**src/rtl/nova_io_pkg.sv**
```systemverilog
`default_nettype none
// +--------------------------------------------------------------------------+
// | nova_io_pkg : Nova device-bus function codes, flag encodings and widths   |
// | Revision    : 1.0                                                         |
// +--------------------------------------------------------------------------+
package nova_io_pkg;

  localparam int DATA_W = 16;
  localparam int ADDR_W = 8;
  localparam int DEV_W  = 6;

  // One entry per value of bs_adr[6:7]; reads and writes share the code.
  typedef enum logic [1:0] {
    FN_CTL  = 2'b00,
    FN_DATA = 2'b01,
    FN_MASK = 2'b10,
    FN_HALT = 2'b11
  } bus_fn_e;

  typedef enum logic [1:0] {
    FLAG_NONE = 2'b00,
    FLAG_EN   = 2'b01,
    FLAG_DIS  = 2'b10,
    FLAG_RSVD = 2'b11
  } flag_ctl_e;

endpackage : nova_io_pkg
`default_nettype wire

```
**src/rtl/nova_prio_enc.sv**
```systemverilog
`default_nettype none
// +--------------------------------------------------------------------------+
// | nova_prio_enc : combinational lowest-index-wins priority encoder          |
// | Revision      : 1.0                                                       |
// +--------------------------------------------------------------------------+
module nova_prio_enc #(
  parameter int NUM_IRQ = 16
) (
  input  logic [NUM_IRQ-1:0] req,
  output logic               valid,
  output logic [3:0]         idx
);

  // Scan downwards so the last hit written is the lowest set index.
  always_comb begin
    valid = |req;
    idx   = 4'd0;
    for (int i = NUM_IRQ - 1; i >= 0; i--) begin
      if (req[i]) begin
        idx = 4'(i);
      end
    end
  end

endmodule : nova_prio_enc
`default_nettype wire

```
**src/rtl/nova_intr_ctl.sv**
```systemverilog
`default_nettype none
// +--------------------------------------------------------------------------+
// | nova_intr_ctl : Nova bus CPU device with multi-channel priority interrupt |
// |                 controller, HALT, IORST pulse and switch register read    |
// | Revision      : 1.0                                                       |
// +--------------------------------------------------------------------------+
module nova_intr_ctl
  import nova_io_pkg::*;
#(
  parameter logic [DEV_W-1:0]  DEVICE_ADDR  = 6'o77,
  parameter int                NUM_IRQ      = 16,
  parameter logic [DEV_W-1:0]  CODE_BASE    = 6'o20,
  parameter logic [DATA_W-1:0] SWITCHES     = 16'h8010,
  parameter int                IORST_CYCLES = 4
) (
  input  logic                pclk,
  input  logic                prst,
  output logic                bs_rst,
  input  logic                bs_stb,
  input  logic                bs_we,
  input  logic [0:ADDR_W-1]   bs_adr,
  input  logic [0:DATA_W-1]   bs_din,
  output logic [0:DATA_W-1]   bs_dout,
  input  logic [NUM_IRQ-1:0]  irq_req,
  output logic                cntrl_intr,
  input  logic                cntrl_intr_ack,
  output logic                cntrl_halt,
  input  logic                cntrl_cont
);

  localparam int               CNT_W    = $clog2(IORST_CYCLES + 1);
  localparam logic [CNT_W-1:0] CNT_LOAD = CNT_W'(IORST_CYCLES);

  logic [NUM_IRQ-1:0] pending_q, pending_d;
  logic [NUM_IRQ-1:0] mask_q, mask_d;
  logic [NUM_IRQ-1:0] irq_prev_q, irq_prev_d;
  logic               int_en_q, int_en_d;
  logic               intr_q, intr_d;
  logic               halt_q, halt_d;
  logic [CNT_W-1:0]   count_q, count_d;
  logic [DATA_W-1:0]  dout_q, dout_d;

  logic               w_hit;
  logic               w_iorst;
  bus_fn_e            w_fn;
  flag_ctl_e          w_flag;
  logic [NUM_IRQ-1:0] w_field;
  logic [NUM_IRQ-1:0] w_rise;
  logic [NUM_IRQ-1:0] w_eligible;
  logic [NUM_IRQ-1:0] w_win_onehot;
  logic               w_valid;
  logic [3:0]         w_idx;
  logic [DEV_W-1:0]   w_code;

  assign w_hit      = bs_stb && (bs_adr[0:DEV_W-1] == DEVICE_ADDR);
  assign w_fn       = bus_fn_e'(bs_adr[DEV_W:ADDR_W-1]);
  assign w_flag     = flag_ctl_e'(bs_din[DATA_W-2:DATA_W-1]);
  assign w_iorst    = w_hit && !bs_we && (w_fn == FN_HALT);
  assign w_rise     = irq_req & ~irq_prev_q;
  assign w_eligible = pending_q & ~mask_q;

  // Channel i lives at bus bit [15-i], i.e. the numeric LSB end of the word.
  always_comb begin
    w_field = '0;
    for (int i = 0; i < NUM_IRQ; i++) begin
      w_field[i] = bs_din[DATA_W-1-i];
    end
  end

  nova_prio_enc #(
    .NUM_IRQ (NUM_IRQ)
  ) u_prio_enc (
    .req   (w_eligible),
    .valid (w_valid),
    .idx   (w_idx)
  );

  assign w_code       = CODE_BASE + {2'b00, w_idx};
  assign w_win_onehot = NUM_IRQ'(1) << w_idx;

  always_comb begin
    pending_d  = pending_q;
    mask_d     = mask_q;
    irq_prev_d = irq_req;
    int_en_d   = int_en_q;
    intr_d     = int_en_q && (|w_eligible);
    halt_d     = halt_q;
    count_d    = (count_q != '0) ? (count_q - CNT_W'(1)) : count_q;
    dout_d     = '0;

    if (cntrl_cont) begin
      halt_d = 1'b0;
    end

    if (w_hit && bs_we) begin
      case (w_fn)
        FN_CTL: begin
          case (w_flag)
            FLAG_EN:  int_en_d = 1'b1;
            FLAG_DIS: int_en_d = 1'b0;
            default:  ;
          endcase
        end
        FN_DATA: pending_d = pending_d & ~w_field;
        FN_MASK: mask_d    = w_field;
        FN_HALT: halt_d    = 1'b1;
      endcase
    end

    if (w_hit && !bs_we) begin
      case (w_fn)
        FN_CTL:  dout_d = {int_en_q, intr_q, halt_q, 13'b0};
        FN_DATA: dout_d = SWITCHES;
        FN_MASK: begin
          if (w_valid) begin
            dout_d    = {10'b0, w_code};
            pending_d = pending_d & ~w_win_onehot;
          end
        end
        FN_HALT: dout_d = '0;
      endcase
    end

    // New edges are applied after all clears so a coincident set survives.
    pending_d = pending_d | w_rise;

    if (intr_q && cntrl_intr_ack) begin
      int_en_d = 1'b0;
      intr_d   = 1'b0;
    end

    if (w_iorst) begin
      pending_d = '0;
      mask_d    = '0;
      int_en_d  = 1'b0;
      intr_d    = 1'b0;
      count_d   = CNT_LOAD;
    end
  end

  always_ff @(posedge pclk or posedge prst) begin
    if (prst) begin
      pending_q  <= '0;
      mask_q     <= '0;
      irq_prev_q <= '0;
      int_en_q   <= 1'b0;
      intr_q     <= 1'b0;
      halt_q     <= 1'b0;
      count_q    <= '0;
      dout_q     <= '0;
    end else begin
      pending_q  <= pending_d;
      mask_q     <= mask_d;
      irq_prev_q <= irq_prev_d;
      int_en_q   <= int_en_d;
      intr_q     <= intr_d;
      halt_q     <= halt_d;
      count_q    <= count_d;
      dout_q     <= dout_d;
    end
  end

  assign bs_rst     = prst | (count_q != '0);
  assign bs_dout    = dout_q;
  assign cntrl_intr = intr_q;
  assign cntrl_halt = halt_q;

endmodule : nova_intr_ctl
`default_nettype wire
```
**config.mk**
```make
export PLATFORM = asap7
export DESIGN_NAME = nova_intr_ctl
export DESIGN_NICKNAME = d
export VERILOG_FILES = /design/src/rtl/nova_io_pkg.sv /design/src/rtl/nova_prio_enc.sv /design/src/rtl/nova_intr_ctl.sv
export SDC_FILE = /design/constraint.sdc
export NUM_CORES = 1
export LEC_CHECK = 0
export BUFFER_PORTS_ARGS = -buffer_cell BUFx4_ASAP7_75t_R
export CORE_ASPECT_RATIO = 2
export CORE_UTILIZATION = 57
export CORNER = BC
export DETAILED_ROUTE_END_ITERATION = 8
export HOLD_SLACK_MARGIN = 5.0
export PLACE_DENSITY = 0.82
export SKIP_LAST_GASP = 1
export SYNTH_ARGS = -nofsm -noshare
export SYNTH_HDL_FRONTEND = slang
export SYNTH_HIERARCHICAL = 1
export SYNTH_MINIMUM_KEEP_SIZE = 0
export SYNTH_SLANG_ARGS = --single-unit
export TNS_END_PERCENT = 30
```
**constraint.sdc**
```tcl
# times in ps, capacitances in fF
create_clock -name pclk -period 250 [get_ports pclk]
set_input_delay 37.5 -clock pclk [delete_from_list [all_inputs] [get_ports pclk]]
set_output_delay 37.5 -clock pclk [all_outputs]
set_load 0.5 [all_outputs]
```
# Word level (Yosys, flattened, before mapping)
# Cells that the tools add are included.
# op_classes
mux,40
reduce_logical,18
n_eq_ne,6
n_shift,1
n_addsub,2
bitwise,10
# op_table
cell,count
2-to-1 mux 16 bit,10
AND 16 bit,4
2-to-1 mux 4 bit,16
inverter 16 bit,4
one-hot mux 16 bit (4 select lines),1
bitwise OR 16 bit,1
OR reduction 16 bit,1
<< shifter 1 x 4 -> 16 bit (first input constant),1
2-to-1 mux 1 bit,9
nonzero test 3 bit,3
adder 5 x 4 -> 6 bit (first input constant),1
== test 2 bit (second input constant),3
== test 6 bit (second input constant),1
logical AND 1 bit,6
2-to-1 mux 3 bit,2
2-to-1 mux 6 bit,1
nonzero test 2 bit,3
== test 2 x 1 -> 1 bit (second input constant),2
nonzero test 4 bit,1
AND reduction 3 bit,1
subtractor 3 x 1 -> 3 bit (second input constant),1
logical NOT 2 bit,1
one-hot mux 1 bit (2 select lines),1
AND reduction 2 bit,1
other kinds (2),2
# word_totals
word_cells,85
inputBits,46
out_inout_bits,19
ff_bits,70

# Longest topological paths before layout
# Gate-level depths: netlist (run 1).
# depth
word_depth,26
mapped_depth,11
depth_no_buf,11

# Cells and area by module
# Netlist (run 1), hierarchy kept.
# by_module_without_submodules
mod,seq_area_each_um2,cells_per_inst,area_per_inst_um2,n_inst
nova_intr_ctl,23.503,281,44.600,1
nova_prio_enc,0.000,36,3.076,1

# Worst setup path before layout (run 1)
# OpenSTA, ideal clock, no wires.
# synth_path
path_kind,register to register
start,register pending_q[11]
end,register pending_q[15]
stages_incl_launch_ff,11
period_less_slack_ps,229.9
required_time_ps,242.3
path_slack_ps,20.1
n_path_buf,0
arrival_time_ps,222.2
setup_time_ps,7.7
path_cell_list,DFFASRHQNx1 -> INVx1 -> AND2x2 -> INVx1 -> OA211x2 -> OA21x2 -> OA211x2 -> OAI22x1 -> AND4x1 -> AND5x1 -> AOI211x1
# synth_via
elab_chain_len,21
word_cells_on_any_way,22
classes_between,shift: 1; mux: 16; bitwise: 4; reduce/logical: 1
# synth_rtl
element,line_no,text
from (decl),nova_intr_ctl.sv:34,"logic [NUM_IRQ-1:0] pending_q, pending_d;"
from (signal assigned),nova_intr_ctl.sv:152,pending_q <= pending_d;
AND 16 bit,nova_intr_ctl.sv:60,assign w_eligible = pending_q & ~mask_q;
net w_eligible[11],nova_intr_ctl.sv:49,logic [NUM_IRQ-1:0] w_eligible;
2-to-1 mux 4 bit (12 in a row),nova_prio_enc.sv:19,if (req[i]) begin
net w_idx[0],nova_intr_ctl.sv:52,logic [3:0] w_idx;
<< shifter 1 x 4 -> 16 bit,nova_intr_ctl.sv:79,assign w_win_onehot = NUM_IRQ'(1) << w_idx;
inverter 16 bit,nova_intr_ctl.sv:117,pending_d = pending_d & ~w_win_onehot;
AND 16 bit,nova_intr_ctl.sv:117,
2-to-1 mux 16 bit,nova_intr_ctl.sv:115,if (w_valid) begin
2-to-1 mux 16 bit,nova_intr_ctl.sv:111,case (w_fn)
2-to-1 mux 16 bit,nova_intr_ctl.sv:110,if (w_hit && !bs_we) begin
bitwise OR 16 bit,nova_intr_ctl.sv:125,pending_d = pending_d | w_rise;
2-to-1 mux 16 bit,nova_intr_ctl.sv:132,if (w_iorst) begin
net pending_d[15],nova_intr_ctl.sv:34,
# The timed path passes the listed nets, and every way through them passes these cells.
# A chain may end at the register's enable or synchronous reset.

# Worst setup path in the final report (run 1)
# layout_path
start,register pending_q[11]
end,register pending_q[14]
# Same word-level chain as after synthesis.

==> flow_metrics.env, run 1 <==
export IMPL_outcome="finished clean"
export IMPL_min_to="irq_prev_q[9]"
export IMPL_min_delay_start="irq_req[9]"
export IMPL_core_um2=81.5
export IMPL_criticalPathCategory="register to register"
export IMPL_htreeDepth=3
export IMPL_die_w_um=8.47
export IMPL_dp_cells=522
export IMPL_r2r_cells=11
export IMPL_report_final_slew_viol_count=0
export IMPL_reg2reg_to="pending_q[14]"
export IMPL_synth_top_area_share_pct=49.3
export IMPL_routed_via_density=6.29
export IMPL_switching_share_pct=31.1
export IMPL_antenna_cells=0
export IMPL_slew_headroom_pct=58.5
export IMPL_dieArea_um2=126
export IMPL_synth_area_top_cells="DFFASRHQNx1 (49%), AOI211x1 (5.9%), INVx1 (5.6%), AO21x1 (3.9%), AND2x2 (3.7%)"
export IMPL_hold_slack_ps=7.56
export IMPL_synthArstFlopShare_pct=100
export IMPL_grt_max_degree=63
export IMPL_wl_per_cell_um=1.80
export IMPL_period_needed_ps=246
export IMPL_cts_tree="done"
export IMPL_fmax_ghz=4.07
export IMPL_die_y_um=14.9
export IMPL_syn2layout_area_growth_pct=29.9
export IMPL_crit_path_start_kind="register"
export IMPL_routed_via_count=3594
export IMPL_maxCapViolations=0
export IMPL_drive_above_1_share_pct=34.0
export IMPL_dp_hpwl_um=772
export IMPL_syn_cell_area_um2=47.7
export IMPL_cts_buffer_depth=2
export IMPL_final_cells=571
export IMPL_cts_buffers=9
export IMPL_worst_setup_path_end_kind="register"
export IMPL_synthCells=317
export IMPL_nets=518
export IMPL_yosysWarnings=33
export IMPL_cts_root_buffer="BUFx4"
export IMPL_worst_pin_slew_ps=133
export IMPL_io_pins=65
export IMPL_power_per_cell_area_nw_per_um2=10900
export IMPL_total_power_mw=0.672
export IMPL_hold_viol=0
export IMPL_yosys_area_top_type="DFFASRHQNx1"
export IMPL_drc=0
export IMPL_drt_initial_drc_count=72
export IMPL_grt_pass1_vias=3345
export IMPL_r2r_slack_ps=4
export IMPL_hold_path_class="primary input to register"
export IMPL_p_leak_nw=31.2
export IMPL_critPathMaxFanout=4
export IMPL_rsz0062_at_grt="yes"
export IMPL_placementRows=47
export IMPL_whs_path_depth=2
export IMPL_wirelength_mm=1.03
export IMPL_dr_pass1_iters=3
export IMPL_seq_area_frac_synth_pct=49.3
export IMPL_p_sw_mw=0.209
export IMPL_cts_sinks=62
export IMPL_pwr_share_clk_pct=39.0
export IMPL_portBuffers=56
export IMPL_synth_cell_types=31
export IMPL_setup_tns_final_ps=0
export IMPL_grt_pass1_wl_mm=1.58
export IMPL_cp_required_ps=281
export IMPL_seqPwrFrac_pct=43.0
export IMPL_setup_violations=0
export IMPL_fill_cells=429
export IMPL_syn_area_per_cell_um2=0.150
export IMPL_timing_final_crit_share_pct=98.3
export IMPL_gp_congestion=0.543
export IMPL_fin_skew_ps=2.94
export IMPL_insertion_delay_ps=46
export IMPL_ys_ff_latch=62
export IMPL_comb_power_share_pct=17.9
export IMPL_grt_overflow=0
export IMPL_start_util_pct=58.5
export IMPL_r2r_start="pending_q[11]"
export IMPL_clk_pin_slew_ps=15
export IMPL_internal_power_mw=0.463
export IMPL_track_usage_pct=10.2
export IMPL_synth_ff_type="DFFASRHQNx1"
export IMPL_drtAntennaViolNets=0
export IMPL_ir_drop_mv=3.31
export IMPL_crit_arrival_ps=277
==> worst max-delay path: stages (launching register included) <==
cell and delay, ps:
DFFASRHQNx1 43, INVx1 10, AND2x2 19, INVx1 8, OA211x2 27, OA21x2 17, OA211x2 23, OAI22x1 16
INVx1 11, AND4x1 21, AND5x1 24, AOI211x1 12
==> metal layers <==
layer | global-route usage, % | up-vias | wire (µm)
M7 | 0 | - | 0
M6 | 0 | 0 | 0
M5 | 5.09 | 0 | 44
M4 | 2.75 | 43 | 106
M3 | 23.3 | 284 | 583
M2 | 18.1 | 1935 | 295
M1 | - | 1332 | -
==> kinds of logic (layout without fill, tap and decap cells) <==
logic type / Yosys count / count (layout) / synth area share (%)
AOI/OAI and AO/OA: 76 / 76 / 20.5
DFF: 62 / 62 / 49.3
buffers and inverters: 78 / 169 / 8.99
other: 2 / 70 / 0.183
and+or+nand+nor: 99 / 100 / 21.0
==> cells in the final DEF (no fill, tap or decap), types with 4 or more instances in the layout <==
cell type / count
TIEHIx1: 62
OR3x1: 5
AND2x2: 20
OA211x2: 4
AND5x1: 6
AO22x2: 10
AO21x1: 21
AO22x1: 12
BUFx2: 33
INVx1: 60
NOR2x1: 10
AND4x2: 4
AND3x1: 9
AOI211x1: 16
NAND2x1: 18
BUFx4: 65
AND4x1: 12
OR4x1: 4
OA21x2: 7
DFFASRHQNx1: 62
TIELOx1: 8
==> worst max path at each step <==
| stage | start | endpoint | slack, ps | cells past startpoint |
|---|---|---|---|---|
| after floorplan | pending_q[11] | pending_q[15] | 20 | 10 |
| after global placement | pending_q[11] | pending_q[14] | 13 | 11 |
| after detailed placement | pending_q[13] | pending_q[14] | 10 | 8 |
| after CTS | pending_q[13] | pending_q[14] | 6 | 8 |
| after global routing | pending_q[11] | pending_q[14] | -1 | 11 |
| final | pending_q[11] | pending_q[14] | 4 | 11 |
==> layout make-up <==
class / instances / area (µm²) / share of cell area [%]
inverter: 61 / 2.68 / 4.33
sequential: 62 / 23.5 / 37.9
clock buffer: 11 / 1.17 / 1.88
tap: 94 / 2.74 / 4.43
tie: 70 / 3.06 / 4.94
timing repair buffer: 92 / 8.46 / 13.7
clock inverter: 5 / 0.408 / 0.659
multi-input combinational: 176 / 19.9 / 32.2
==> metrics by stage <==
| step | setup WS, ps | instance area, µm² | util, % |
|---|---|---|---|
| after floorplan | 20.1 | 50.7 | - |
| after global placement | 13.3 | 57.9 | 71.0 |
| after detailed placement | 9.54 | 57.9 | 71.0 |
| after CTS | 6.16 | 60.9 | 74.7 |
| after global routing | -1.32 | 61.9 | 76.0 |
| final | 4.31 | 61.9 | 76.0 |
==> registers in the layout, indices dropped and copies added (netlist names) <==
name and count:
pending_q 16, bs_dout 8, mask_q 16, cntrl_intr 1, cntrl_halt 1, count_q 3, irq_prev_q 16, int_en_q 1
==> Yosys cell counts (3+ instances only) <==
master	n
AOI211x1	16
NAND2x1	18
BUFx6f	5
OR3x1	5
OR5x1	3
AO21x1	21
NOR2x1	10
INVx1	61
BUFx2	11
OA211x2	4
OA21x2	7
OR4x1	4
AND4x1	11
AND5x1	6
AND4x2	4
DFFASRHQNx1	62
AND3x1	10
AND2x2	20
AO22x2	10
AO22x1	12
AND5x2	3
==> what timing repair did <==
item                       CTS  global route
setup endpoints to repair    0             6
gates resized for setup      0             1
hold buffers                20            12
setup buffers                0             0
hold endpoints to repair    17            12
==> power by group through the flow <==
stage	clock network [mW]	registers, mW	logic [mW]
2_1_floorplan	0	0.296	0.0669
3_3_place_gp	0	0.296	0.107
3_5_place_dp	0	0.296	0.108
4_1_cts	0.265	0.289	0.115
5_1_grt	0.274	0.290	0.126
6_report	0.262	0.289	0.121
(Power assumes the default switching activity.)
==> run 2, diff against run 1 <==
--- a/config.mk
+++ b/config.mk
@@ -6,12 +6,14 @@
 export NUM_CORES = 1
 export LEC_CHECK = 0
 export BUFFER_PORTS_ARGS = -buffer_cell BUFx4_ASAP7_75t_R
+export CELL_PAD_IN_SITES_DETAIL_PLACEMENT = 2
+export CELL_PAD_IN_SITES_GLOBAL_PLACEMENT = 2
 export CORE_ASPECT_RATIO = 2
-export CORE_UTILIZATION = 57
+export CORE_UTILIZATION = 38
 export CORNER = BC
 export DETAILED_ROUTE_END_ITERATION = 8
 export HOLD_SLACK_MARGIN = 5.0
-export PLACE_DENSITY = 0.82
+export PLACE_DENSITY_LB_ADDON = 0.1
 export SKIP_LAST_GASP = 1
 export SYNTH_ARGS = -nofsm -noshare
 export SYNTH_HDL_FRONTEND = slang
==> run 2 against run 1 <==
  * Final cell count up 3.0%
  * Core utilization is 25 points lower
  * Final area is 1.0% higher
  * Flip-flop and latch count did not move
  * Fmax is 0.62% lower
  * Routed wire length up 29%
  * Global-route usage fell by 1.2 points
  * Critical path depth fell by 3
  * Die area rose by 40%
  * Via count down 1.1%
  * Clock-buffer cell count increased by 2
  * Register-to-register slack worse by 2 ps
  * Critical path type unchanged
==> flow_metrics.env, run 2 (synthesized netlist as in run 1, its figures left out) <==
export IMPL_cts_root_buffer="BUFx4"
export IMPL_drtAntennaViolNets=0
export IMPL_power_per_cell_area_nw_per_um2=11500
export IMPL_final_area_um2=62.6
export IMPL_ir_drop_mv=2.94
export IMPL_slew_headroom_pct=68.8
export IMPL_hold_path_class="primary input to register"
export IMPL_routed_via_density=6.04
export IMPL_placementRows=58
export IMPL_wirelength_mm=1.32
export IMPL_grt_max_degree=63
export IMPL_fin_skew_ps=2.87
export IMPL_crit_arrival_ps=278
export IMPL_multi_input_area_um2=19.8
export IMPL_setup_violations=0
export IMPL_seqCellArea_um2=23.5
export IMPL_io_pins=65
export IMPL_grt_pass1_wl_mm=1.94
export IMPL_insertion_delay_ps=46
export IMPL_largestRegisters="irq_prev_q (16), mask_q (16), pending_q (16)"
export IMPL_dp_cells=545
export IMPL_grt_overflow=0
export IMPL_nets=514
export IMPL_drt_initial_drc_count=73
export IMPL_gp_congestion=0.519
export IMPL_worst_setup_path_end_kind="register"
export IMPL_dr_pass1_iters=4
export IMPL_place_area_um2=58.7
export IMPL_cp_required_ps=281
export IMPL_drive_above_1_share_pct=33.5
export IMPL_layout_common_cells="BUFx4 (65), DFFASRHQNx1 (62), TIEHIx1 (62)"
export IMPL_critPathMaxFanout=15
export IMPL_cts_buffers=9
export IMPL_hold_viol=0
export IMPL_period_needed_ps=247
export IMPL_outcome="finished clean"
export IMPL_dp_slack_ps=4.88
export IMPL_crit_path_start_kind="register"
export IMPL_clk_pin_slew_ps=16
export IMPL_rsz0062_at_grt="yes"
export IMPL_routed_via_count=3554
export IMPL_htreeDepth=3
export IMPL_fmax_ghz=4.04
export IMPL_start_util_pct=38.6
export IMPL_drc=0
export IMPL_core_um2=123
export IMPL_setup_tns_final_ps=0
export IMPL_timing_final_crit_share_pct=98.9
export IMPL_whs_path_depth=2
export IMPL_die_w_um=9.92
export IMPL_dp_hpwl_mm=1.01
export IMPL_syn2layout_area_growth_pct=31.2
export IMPL_cts_tree="done"
export IMPL_report_final_slew_viol_count=0
export IMPL_cts_sinks=62
export IMPL_fin_util_pct=50.7
export IMPL_final_common_cell="BUFx4"
export IMPL_maxCapViolations=0
export IMPL_die_y_um=17.8
export IMPL_portBuffers=56
export IMPL_p_leak_nw=31.5
export IMPL_r2r_cells=8
export IMPL_dieArea_um2=177
export IMPL_wl_per_cell_um=2.25
export IMPL_fill_cells=839
export IMPL_worst_pin_slew_ps=99.9
export IMPL_criticalPathCategory="register to register"
export IMPL_setup_ws_ps=2.78
export IMPL_grt_pass1_vias=3654
export IMPL_antenna_cells=0
export IMPL_final_cells=588
export IMPL_cts_buffer_depth=2
export IMPL_track_usage_pct=9.00
## run 2: cell count changes in the layout (fill, tap and decap cells not counted)
| cell | previous run | this run |
|---|---|---|
| AND4x1 | 12 | 11 |
| BUFx12 | 0 | 2 |
| BUFx2 | 33 | 28 |
| BUFx3 | 3 | 4 |
| BUFx6f | 1 | 2 |
| INVx3 | 3 | 1 |
| INVx5 | 1 | 0 |
## run 2: path summary, 6_finish.rpt
path	start	end	slack, ps
hold reg to reg	cntrl_halt	cntrl_halt	39
min in group asynchronous	prst	mask_q[2]	14
max in group asynchronous	prst	pending_q[15]	201
setup reg to reg	mask_q[15]	pending_q[14]	3
hold / removal	irq_req[8]	irq_prev_q[8]	7
setup / recovery	mask_q[15]	pending_q[14]	3
## run 2: final cells by class
cell class | instances | area share, %
Clock buffer | 13 | 2.61
Clock inverter | 2 | 0.256
Inverter | 61 | 4.29
Multi-Input combinational cell | 175 | 31.7
Sequential cell | 62 | 37.6
Tap cell | 116 | 5.41
Tie cell | 70 | 4.89
Timing Repair Buffer | 89 | 13.3
## run 2: stage by stage
step	power [mW]	hold WS, ps
global route	0.735	4.21
detailed placement	0.407	38.4
finish	0.718	6.90
CTS	0.713	5.35
global placement	0.406	38.5
floorplan	0.363	27.5
## run 2: repair_timing
action	CTS	global route
hold buffers	17	10
setup buffers	0	1
gates resized for setup	0	1
endpoints found under the setup margin	0	6
endpoints found under the hold margin	17	10
## run 2: report_power, final
part | switching (mW) | total (mW) | internal [mW] | leakage (nW)
combinational | 0.0623 | 0.122 | 0.0593 | 23.1
sequential | 0.00666 | 0.289 | 0.283 | 7.02
clock | 0.140 | 0.307 | 0.167 | 1.45
## run 2: worst max-delay path, stage by stage, from the launching register on
cell and delay, ps:
DFFASRHQNx1 41, INVx1 13, NOR2x1 18, OR4x1 30
OR5x1 38, OR3x2 27, AND4x2 26, AND5x1 26
AOI211x1 10
## run 2: metal layers
metal	routed length [µm]	vias to the layer above	GRT usage, %
M1	-	1320	-
M2	407	2020	15.2
M3	814	159	22.6
M4	49	55	1.77
M5	52	0	3.39
M6	0	0	0
M7	0	-	0
